--- src/rtl/multichannel_sample_fifo.sv ---
`default_nettype none
// ============================================================================
// Module   : multichannel_sample_fifo
// Purpose  : Multi-channel audio sample FIFO between the I2S receiver and the
//            S/PDIF transmitter. One entry holds CHANNELS samples of WORDSIZE
//            bits. Provides level, watermarks and sticky overflow/underflow
//            flags. Read data is either registered or first-word-fall-through.
// Revision : 1.0 - initial release
// ============================================================================
module multichannel_sample_fifo #(
  parameter int WORDSIZE  = 32,
  parameter int CHANNELS  = 2,
  parameter int DEPTH     = 16,
  parameter int AF_THRESH = 12,
  parameter int AE_THRESH = 4,
  parameter int FWFT      = 0
) (
  input  logic                             pin_i2s_fclk,
  input  logic                             rst,
  input  logic                             write_en,
  input  logic [CHANNELS*WORDSIZE-1:0]     data_in,
  input  logic                             read_en,
  output logic [CHANNELS*WORDSIZE-1:0]     data_out,
  input  logic                             clear_flags,
  output logic [$clog2(DEPTH):0]           level,
  output logic                             full,
  output logic                             empty,
  output logic                             almost_full,
  output logic                             almost_empty,
  output logic                             overflow,
  output logic                             underflow
);

  localparam int AW = $clog2(DEPTH);
  localparam int PW = AW + 1;
  localparam int DW = CHANNELS * WORDSIZE;

  localparam logic [PW-1:0] c_af_thresh = PW'(AF_THRESH);
  localparam logic [PW-1:0] c_ae_thresh = PW'(AE_THRESH);
  localparam logic [PW-1:0] c_ptr_one   = PW'(1);

  // Pointers carry one extra wrap bit so full and empty are distinguishable
  // when the addresses coincide.
  logic [PW-1:0] r_wr_ptr;
  logic [PW-1:0] r_rd_ptr;
  logic [DW-1:0] r_mem [DEPTH];
  logic          r_overflow;
  logic          r_underflow;

  logic [AW-1:0] w_wr_addr;
  logic [AW-1:0] w_rd_addr;
  logic          w_full;
  logic          w_empty;
  logic          w_rd_ok;
  logic          w_wr_ok;
  logic          w_ovf_set;
  logic          w_udf_set;
  logic [PW-1:0] w_level;

  assign w_wr_addr = r_wr_ptr[AW-1:0];
  assign w_rd_addr = r_rd_ptr[AW-1:0];
  assign w_empty   = (r_wr_ptr == r_rd_ptr);
  assign w_full    = (w_wr_addr == w_rd_addr) && (r_wr_ptr[AW] != r_rd_ptr[AW]);

  // A write into a full FIFO is still taken when a read frees a slot in the
  // same frame; a read on an empty FIFO is never taken, even with a write.
  assign w_rd_ok   = read_en & ~w_empty;
  assign w_wr_ok   = write_en & (~w_full | w_rd_ok);
  assign w_ovf_set = write_en & w_full & ~w_rd_ok;
  assign w_udf_set = read_en & w_empty;

  // Pointer difference modulo 2*DEPTH is the occupancy, 0..DEPTH.
  assign w_level = r_wr_ptr - r_rd_ptr;

  assign level        = w_level;
  assign full         = w_full;
  assign empty        = w_empty;
  assign almost_full  = (w_level >= c_af_thresh);
  assign almost_empty = (w_level <= c_ae_thresh);
  assign overflow     = r_overflow;
  assign underflow    = r_underflow;

  // Advance read/write pointers on accepted transfers.
  always_ff @(posedge pin_i2s_fclk) begin
    if (rst) begin
      r_wr_ptr <= '0;
      r_rd_ptr <= '0;
    end else begin
      if (w_wr_ok) r_wr_ptr <= r_wr_ptr + c_ptr_one;
      if (w_rd_ok) r_rd_ptr <= r_rd_ptr + c_ptr_one;
    end
  end

  // Sample storage; contents need no reset since pointers gate visibility.
  always_ff @(posedge pin_i2s_fclk) begin
    if (!rst && w_wr_ok) r_mem[w_wr_addr] <= data_in;
  end

  // Sticky error flags; a new error in the clearing frame keeps the flag set.
  always_ff @(posedge pin_i2s_fclk) begin
    if (rst) begin
      r_overflow  <= 1'b0;
      r_underflow <= 1'b0;
    end else begin
      if (w_ovf_set)        r_overflow  <= 1'b1;
      else if (clear_flags) r_overflow  <= 1'b0;
      if (w_udf_set)        r_underflow <= 1'b1;
      else if (clear_flags) r_underflow <= 1'b0;
    end
  end

  generate
    if (FWFT != 0) begin : g_fwft
      // Head entry is visible combinationally; zero while nothing is stored.
      always_comb begin
        data_out = '0;
        if (!w_empty) data_out = r_mem[w_rd_addr];
      end
    end else begin : g_registered
      logic [DW-1:0] r_dout;

      // Head entry is captured on an accepted read and held otherwise.
      always_ff @(posedge pin_i2s_fclk) begin
        if (rst)          r_dout <= '0;
        else if (w_rd_ok) r_dout <= r_mem[w_rd_addr];
      end

      assign data_out = r_dout;
    end
  endgenerate

endmodule
`default_nettype wire
--- config.mk ---
export PLATFORM = ihp-sg13g2
export DESIGN_NAME = multichannel_sample_fifo
export DESIGN_NICKNAME = d
export VERILOG_FILES = /design/src/rtl/multichannel_sample_fifo.sv
export SDC_FILE = /design/constraint.sdc
export NUM_CORES = 1
export LEC_CHECK = 0
export BUFFER_PORTS_ARGS = -buffer_cell sg13g2_buf_2
export CAP_MARGIN = 20
export CORE_MARGIN = 25
export CORE_UTILIZATION = 30
export CTS_CLUSTER_SIZE = 6
export DETAILED_ROUTE_END_ITERATION = 12
export SLEW_MARGIN = 0
export SYNTH_ARGS = -nofsm -noshare
export SYNTH_HDL_FRONTEND = slang
export SYNTH_SLANG_ARGS = --single-unit
--- constraint.sdc ---
create_clock -name pin_i2s_fclk -period 1.59 [get_ports pin_i2s_fclk]
set_input_delay 0.2385 -clock pin_i2s_fclk [delete_from_list [all_inputs] [get_ports pin_i2s_fclk]]
set_output_delay 0.2385 -clock pin_i2s_fclk [all_outputs]
set_load 0.01 [all_outputs]
# --- After elaboration in Yosys (flattened, before gate mapping) ---
# Memory sizes are Yosys's and may differ from the RTL's. A register that Yosys moved wholly into a read port is not among the register bits.
# Index checks and enable logic that the tools add are counted.
word_totals:
  reg_bits: 12
  latchBits: 0
  ram_bits: 1024
  romBits: 0
  input_bits: 69
  out_inout_bits: 75
  word_cells: 32
  memories: 1
mem_list:
  columns: ["memory", "depth", "width", "rd", "rd_clocked_by_memory_dff", "write_ports", "line_no", "source"]
  rows:
  - ["r_mem", 16, 64, 1, 1, 1, "46", "logic [DW-1:0] r_mem [DEPTH];"]
op_classes:
  add_sub_neg: 3
  n_mul: 0
  div_mod_pow: 0
  magnitude_cmp: 2
  eq_ne: 3
  shifts: 0
  muxes: 5
  bitwise_logic: 9
  reduce_logical: 5
ops:
  columns: ["op", "count"]
  rows:
  - ["$add 5x1->5 const B", 2]
  - ["$and 1x1->1", 5]
  - ["$eq 5x5->1", 1]
  - ["$ge 5x4->1 const B", 1]
  - ["$le 5x3->1 const B", 1]
  - ["$mux 1", 5]
  - ["$sub 5x5->5", 1]
  - ["$eq 4x4->1", 1]
  - ["$reduce_bool 2->1", 2]
  - ["$not 1->1", 3]
  - ["$logic_and 1x1->1", 2]
  - ["$logic_not 1->1", 1]
  - ["$ne 1x1->1", 1]
  - ["$or 1x1->1", 1]

# --- Logic depth before layout (Yosys ltp) ---
# Gate-level depths: netlist of run 1.
depth:
  ltp_word: 8
  mapped_depth: 12
  ltp_nobuf: 6

# --- Worst setup path after synthesis of run 1 ---
# OpenSTA, ideal clock, no wires.
synth_timing:
  kind: "register to register"
  start: "register r_rd_ptr[0]"
  end: "memory r_mem[13][13] (netlist bit)"
  setup_ps: 122
  t_arrival_ps: 1340
  required_time_ps: 1468
  slack_ps: 128
  path_stages_with_launch: 12
  path_buffers: 5
  period_less_slack_ps: 1462
  cell_sequence: "dfrbpq_1 buf_16 xnor2_1 nand4_1 buf_4 or3_1 buf_8 nand3_1 nor2_2 buf_16 buf_16 mux2_1"
synth_via:
  elab_chain_len: 8
  elab_cells_between_ends: 11
  classes_between: "eq/ne (2); mux (2); bitwise (5); reduce/logical (2)"
synth_rtl:
  columns: ["item", "line_no", "source"]
  rows:
  - ["start, declared", "45", "logic [PW-1:0] r_rd_ptr;"]
  - ["start signal, assigned", "90", "if (w_rd_ok) r_rd_ptr <= r_rd_ptr + c_ptr_one;"]
  - ["$eq 5x5->1 or $eq 4x4->1 (tied branches)", "62, 63", null]
  - ["$not 1->1 or $logic_and 1x1->1 (tied branches)", "67, 63", null]
  - ["$and 1x1->1 or $not 1->1 (tied branches)", "67, 68", null]
  - ["$or 1x1->1 *", "68", "assign w_wr_ok = write_en & (~w_full | w_rd_ok);"]
  - ["$and 1x1->1 *", "68", null]
  - ["$logic_and 1x1->1 *", "96", "if (!rst && w_wr_ok) r_mem[w_wr_addr] <= data_in;"]
  - ["$mux 1 *", "96", null]
  - ["$mux 1 (implied by the code) *", "96", null]
  - ["end, declared", "46", null]
# Every way passes the cells marked *; elsewhere a longest branch is shown, timed or not.

# --- Worst setup path after layout of run 1 ---
layout_timing:
  start: "register r_wr_ptr[3]"
  end: "output port almost_full"
layout_via:
  elab_chain_len: 2
layout_rtl:
  columns: ["item", "line_no", "source"]
  rows:
  - ["start, declared", "44", "logic [PW-1:0] r_wr_ptr;"]
  - ["start signal, assigned", "89", "if (w_wr_ok) r_wr_ptr <= r_wr_ptr + c_ptr_one;"]
  - ["$sub 5x5->5", "73", "assign w_level = r_wr_ptr - r_rd_ptr;"]
  - ["$ge 5x4->1", "78", "assign almost_full = (w_level >= c_af_thresh);"]
  - ["end, declared", "28", "output logic almost_full,"]
# Every way passes these cells.

==> results of run 1 <==
[flip-flops by register name, indices dropped and copies added (netlist names)]
| name | count |
|---|---|
| r_mem | 1024 |
| data_out | 64 |
| r_rd_ptr | 5 |
| r_wr_ptr | 5 |
| overflow | 1 |
| underflow | 1 |
[logic make-up after synthesis]
| group | synth area share |
|---|---|
| AOI/OAI and AO/OA | 0.0258 |
| xor gates and xnor gates | 0.00299 |
| buffers and inverters | 0.0623 |
| DFF | 0.584 |
| muxes | 0.315 |
| other | 0.0000787 |
| and+or+nand+nor | 0.00981 |
[layout make-up]
type,count,area [sq um],area share
Sequential cell,1100,53900,0.446
Multi-Input combinational cell,1638,32900,0.272
Timing Repair Buffer,895,15200,0.126
Clock buffer,241,10900,0.0904
Tie cell,1100,7980,0.0660
Inverter,9,58.1,0.000480
Clock inverter,1,10.9,0.0000900
Antenna cell,1,5.44,0.0000450
[layer usage]
metal,global-route usage,part of all wire,vias to the layer above
Metal5,0,0.000027,-
Metal4,0.000237,0.010,2
Metal2,0.157,0.54,13600
Metal1,-,-,15400
Metal3,0.107,0.45,294
[final timing paths]
check | startpoint | to | slack (ns)
setup / recovery | r_wr_ptr[3]$_SDFFE_PP0P_ | almost_full | -0.23
setup reg to reg | r_wr_ptr[1]$_SDFFE_PP0P_ | r_mem[10][27]$_DFFE_PP_ | -0.13
hold reg to reg | data_out[3]$_SDFFE_PP0P_ | data_out[3]$_SDFFE_PP0P_ | 0.30
hold / removal | data_in[51] | r_mem[11][51]$_DFFE_PP_ | 0.12
[cells in the final DEF (no fill, tap or decap), types with 3 or more instances in the layout]
cell / count
nand2b_1: 3
a22oi_1: 94
nand3_1: 8
nor2_2: 13
mux2_1: 1024
a21oi_1: 15
nor2b_1: 16
dfrbpq_1: 1096
nor2b_2: 7
nor2_1: 22
dlygate4sd3_1: 60
buf_2: 215
tiehi: 1100
nor3_1: 11
o21ai_1: 7
nand2_1: 9
inv_1: 6
nand4_1: 3
buf_8: 151
xnor2_1: 14
a21o_1: 67
nand2_2: 7
buf_16: 370
buf_4: 56
buf_1: 284
mux4_1: 275
dfrbpq_2: 4
a21oi_2: 33
xor2_1: 5
[per-stage QoR]
stage	util	TNS (ns)	hold slack [ns]	instance area, sq um
final	0.396	-26.53	0.116	121000
after global routing	0.396	-95.28	0.0272	121000
after CTS	0.387	-6.49	0.0224	118000
after detailed placement	0.340	-9.10	0.301	104000
after global placement	0.340	-8.90	0.299	104000
after floorplan	-	0	0.298	100000
[critical path, delay by kind of cell, from the launching register on]
family,cells,cell delay [ns]
AOI/OAI and AO/OA,3,0.33
DFF,1,0.19
and+or+nand+nor,2,0.20
buffers and inverters,3,0.44
[power by group through the flow]
stage | clock network, uW | registers [uW] | logic, uW
6_report | 31600 | 42000 | 7310
2_1_floorplan | 0 | 41900 | 4830
5_1_grt | 32900 | 42200 | 7870
3_3_place_gp | 0 | 42200 | 6620
3_5_place_dp | 0 | 42300 | 6670
4_1_cts | 31800 | 42000 | 7160
[what timing repair did]
item,in CTS,in global routing
pin swaps,40,25
gates resized for setup,218,158
setup buffers,68,51
hold endpoints to repair,201,0
hold buffers,60,0
setup endpoints to repair,351,1003
gates cloned,0,0
==> impl_metrics.toml, run 1 <==
[status]
outcome = "finished, violations left"
violations = "fanout limit, setup timing"

[logic_synthesis]
synth_ff_type = "dfrbpq_1"
yosysWarnings = 1
synthCells = 3111
synth_cell_types = 30
yosysSeqAreaShare = 0.584
synth_top_area_cell = "dfrbpq_1"
synthTopCellsByCount = "1100 x dfrbpq_1, 1024 x mux2_1, 275 x mux4_1"
ys_seq_elements = 1100
syn_avg_cell_area_sq_um = 29.7
synthTopCellsByArea = "dfrbpq_1 58%, mux2_1 20%, mux4_1 11%"
netlist_area_sq_um = 92300
synth_top_area_frac = 0.584
yosysMostFrequentCell = "dfrbpq_1"

[worst_setup_path]
start_kind = "flip-flop"
rr_worst_depth = 11
critical_path_arrival_ns = 1.58
crit_slowest_cell = "dfrbpq_1"
slowest_delay_ns = 0.19
end_kind = "primary output"
path_max_fanout = 8
cp_common_cell = "buf_2"
cp_cell_sequence = "buf_2 > buf_2 > nand2_2 > nor3_1 > a221oi_1 > a21o_1 > o21ai_1 > buf_2"
cp.required_ns = 1.35
path_class = "reg -> out"

[min_path]
whs_path_depth = 2
hold_class = "in -> reg"

[final_layout]
drive_gt1_frac = 0.173
fillers = 17400
fin_nets = 5046
syn_to_final_growth_pct = 31.1
layoutNonFillerInstCount = 4985

[global_route]
grt_pass1_wl_um = 270000
antenna_found_initial = 4
track_usage = 0.0648
grt_remaining_overflow = 0
grt_start_max_net_pins = 17
grt_pass1_vias = 32500

[sta]
finalHoldViolCount = 0
drv_fanout = 2
fin_ws_ns = -0.233
rsz0062_at_grt = "yes"
slew_headroom = 0.830
fin_crit_ns = 1.82
setup-violations-final = 570
finClkSkew_ns = 0.0186
worst_pin_slew_ns = 0.427
max_freq_mhz = 549
slew_viol_final = 0
fin_crit_sh = 1.15

[power_and_ir_drop]
total_power_uw = 80800
p_clk_frac = 0.390
leakage_uw = 12.7
internal-power_uw = 67400
ir_drop_v = 0.00886
swShare = 0.166
switchingPower_uw = 13400
combinationalPowerShare = 0.090
power_frac_seq = 0.519
power.density_nw_per_um2 = 668

[route]
drt_pass1_iterations = 5
metal3_length_um = 83600
drc = 0
drt_iter0_drc = 1189
routed_via_density = 5.88
routed_wl_um = 186000
wl_metal4_um = 1950
ant_nets = 0
via_count = 29300
wl_metal2_um = 101000
routedWlPerCell_um = 37.4

[placement]
hpwlAfterDp_um = 136000
placed_cells = 4586
gp_congestion = 0.458
pre_cts_slack_ns = -0.130
port_buffers = 143

[clock_network]
cts_max_level = 5
clk_latency_ns = 0.43
clk_pin_slew_worst_paths_ns = 0.02
cts_sinks = 1100
cts_tree = "done"
cts_root_buf = "buf_16"
ctsLongestPathBuffers = 4
cts_made_buffers = 233

[die]
dieWidth_um = 605
core_area_sq_um = 306000
fp.dieH_um = 605
initial_core_util = 0.302
io_pins = 144
rows = 146
taps = 0
die-area_sq_um = 366000

[run]
cap_violations = 0
No activity file was read; power rests on OpenSTA's default activity.
==> run 2, diff against run 1 <==
--- a/config.mk
+++ b/config.mk
@@ -11,6 +11,7 @@
 export CORE_UTILIZATION = 30
 export CTS_CLUSTER_SIZE = 6
 export DETAILED_ROUTE_END_ITERATION = 12
+export PLACE_DENSITY_LB_ADDON = 0.08
 export SLEW_MARGIN = 0
 export SYNTH_ARGS = -nofsm -noshare
 export SYNTH_HDL_FRONTEND = slang
==> run 2 against run 1 <==
Against the previous run: the flow still finishes with violations (fanout limit, setup timing); register-to-register slack gained 0.06 ns; count of clock-buffer cells in the layout is the same; via count shrank 2.7%; die area is the same; critical endpoint unchanged; largest power group unchanged; highest routed layer is now Metal4.
==> impl_metrics.toml, run 2 (synthesis results as in run 1) <==
[global_route]
grt_start_max_net_pins = 17
antenna_found_initial = 1
grt_remaining_overflow = 0
grt_pass1_vias = 32500
track_usage = 0.0694
grt_pass1_wl_um = 281000

[route]
wl_metal4_um = 1210
ant_nets = 0
routed_wl_um = 198000
drc = 0
top_layer = "Metal4"
drt_iter0_drc = 979
metal3_length_um = 92800
wl_metal2_um = 104000
routed_via_density = 5.72
drt_pass1_iterations = 6
routedWlPerCell_um = 39.7
via_count = 28500

[final_layout]
fin_nets = 5051
multi_input_area_sq_um = 32800
largest_reg_flops = 1024
drive_gt1_frac = 0.175
layout.cells.most_common = "tiehi"
syn_to_final_growth_pct = 33.2
fillers = 17600
mostFrequentLayoutCells = "1100 x tiehi, 1098 x dfrbpq_1, 1024 x mux2_1"
largest_register = "r_mem"
fin_area_sq_um = 123000
antenna_cells = 0
register_area_sq_um = 53900

[sta]
drv_fanout = 1
fin_crit_sh = 1.15
finalHoldViolCount = 0
finClkSkew_ns = 0.00873
worst_pin_slew_ns = 0.342
finalSetupTns_ns = -6.30
fin_ws_ns = -0.243
max_freq_mhz = 546
setup-violations-final = 196
rsz0062_at_grt = "yes"
slew_headroom = 0.863
slew_viol_final = 0
hold_slack_ns = 0.105
fin_crit_ns = 1.83

[min_path]
hold_class = "in -> reg"
hold-path-endpoint = "r_mem[12][2]$_DFFE_PP_"
min-delay-start = "data_in[2]"
whs_path_depth = 2

[status]
violations = "fanout limit, setup timing"
outcome = "finished, violations left"

[power_and_ir_drop]
power.density_nw_per_um2 = 661
ir_drop_v = 0.0156
leakage_uw = 12.6

[clock_network]
cts_max_level = 5
clk_latency_ns = 0.44
ctsLongestPathBuffers = 4
cts_tree = "done"
clk_pin_slew_worst_paths_ns = 0.02
cts_sinks = 1100
cts_made_buffers = 233
cts_root_buf = "buf_16"

[worst_setup_path]
critical_path_arrival_ns = 1.59
r2r-start = "r_rd_ptr[1]$_SDFFE_PP0P_"
worst_r2r_endpoint = "data_out[62]$_SDFFE_PP0P_"
start_kind = "flip-flop"
path_class = "reg -> out"
rr_worst_depth = 10
cp.required_ns = 1.35
path_max_fanout = 4
end_kind = "primary output"
r2r_slack_ns = -0.07

[die]
dieWidth_um = 605
taps = 0
rows = 146
io_pins = 144
die-area_sq_um = 366000
fp.dieH_um = 605
initial_core_util = 0.302
core_area_sq_um = 306000

[placement]
gp_congestion = 0.453
hpwlAfterDp_um = 144000
place_area_sq_um = 105000
port_buffers = 143

[run]
cap_violations = 0
==> run 2: cell type report <==
class / count / area share
multi-input cells: 1638 / 0.267
clock inverters: 1 / 0.0000886
inverters: 9 / 0.000443
flip-flops and latches: 1100 / 0.439
clock buffers: 241 / 0.0890
repair buffers: 900 / 0.140
tie cells: 1100 / 0.0650
==> run 2: what timing repair did <==
item	CTS	global route
pin swaps	47	29
gates resized for setup	223	229
setup endpoints to repair	320	1068
hold endpoints to repair	224	0
setup buffers	40	79
hold buffers	64	0
==> run 2: worst max-delay path, stage by stage (launching register included) <==
cell and delay, ns:
dfrbpq_2 0.19, buf_8 0.08, buf_16 0.07, nand2b_1 0.10
a21oi_2 0.12, buf_2 0.12, o21ai_1 0.06, a22oi_1 0.10
nor2_1 0.05, o21ai_1 0.14, buf_2 0.12
==> run 2: worst max-delay path by stage <==
| stage | to | from | depth (start not counted) | slack [ns] |
|---|---|---|---|---|
| after floorplan | r_mem[13][13]$_DFFE_PP_ | r_rd_ptr[0]$_SDFFE_PP0P_ | 11 | 0.13 |
| after global placement | data_out[34]$_SDFFE_PP0P_ | r_rd_ptr[3]$_SDFFE_PP0P_ | 10 | -0.39 |
| after detailed placement | data_out[34]$_SDFFE_PP0P_ | r_rd_ptr[3]$_SDFFE_PP0P_ | 10 | -0.40 |
| after CTS | almost_full | r_rd_ptr[1]$_SDFFE_PP0P_ | 10 | -0.37 |
| after global routing | almost_full | r_rd_ptr[1]$_SDFFE_PP0P_ | 10 | -0.49 |
| final | almost_full | r_rd_ptr[1]$_SDFFE_PP0P_ | 10 | -0.24 |
==> run 2: power breakdown <==
| group | switching [uW] | internal [uW] |
|---|---|---|
| combinational | 2860 | 4550 |
| clock | 9920 | 22000 |
| sequential | 877 | 41000 |
==> run 2: through the flow <==
step / total power, uW / util / setup WS (ns) / std cells
finish: 81200 / 0.402 / -0.243 / 4989
global route: 83800 / 0.402 / -0.489 / 4989
CTS: 81700 / 0.390 / -0.371 / 4925
detailed placement: 49100 / 0.344 / -0.403 / 4583
global placement: 49100 / 0.344 / -0.388 / 4583
floorplan: 46700 / - / 0.128 / 4210
==> run 2: routing by layer <==
metal / vias to the layer above / global-route usage
Metal5: - / 0
Metal4: 0 / 0.000901
Metal3: 101 / 0.121
Metal2: 13000 / 0.159
Metal1: 15400 / -
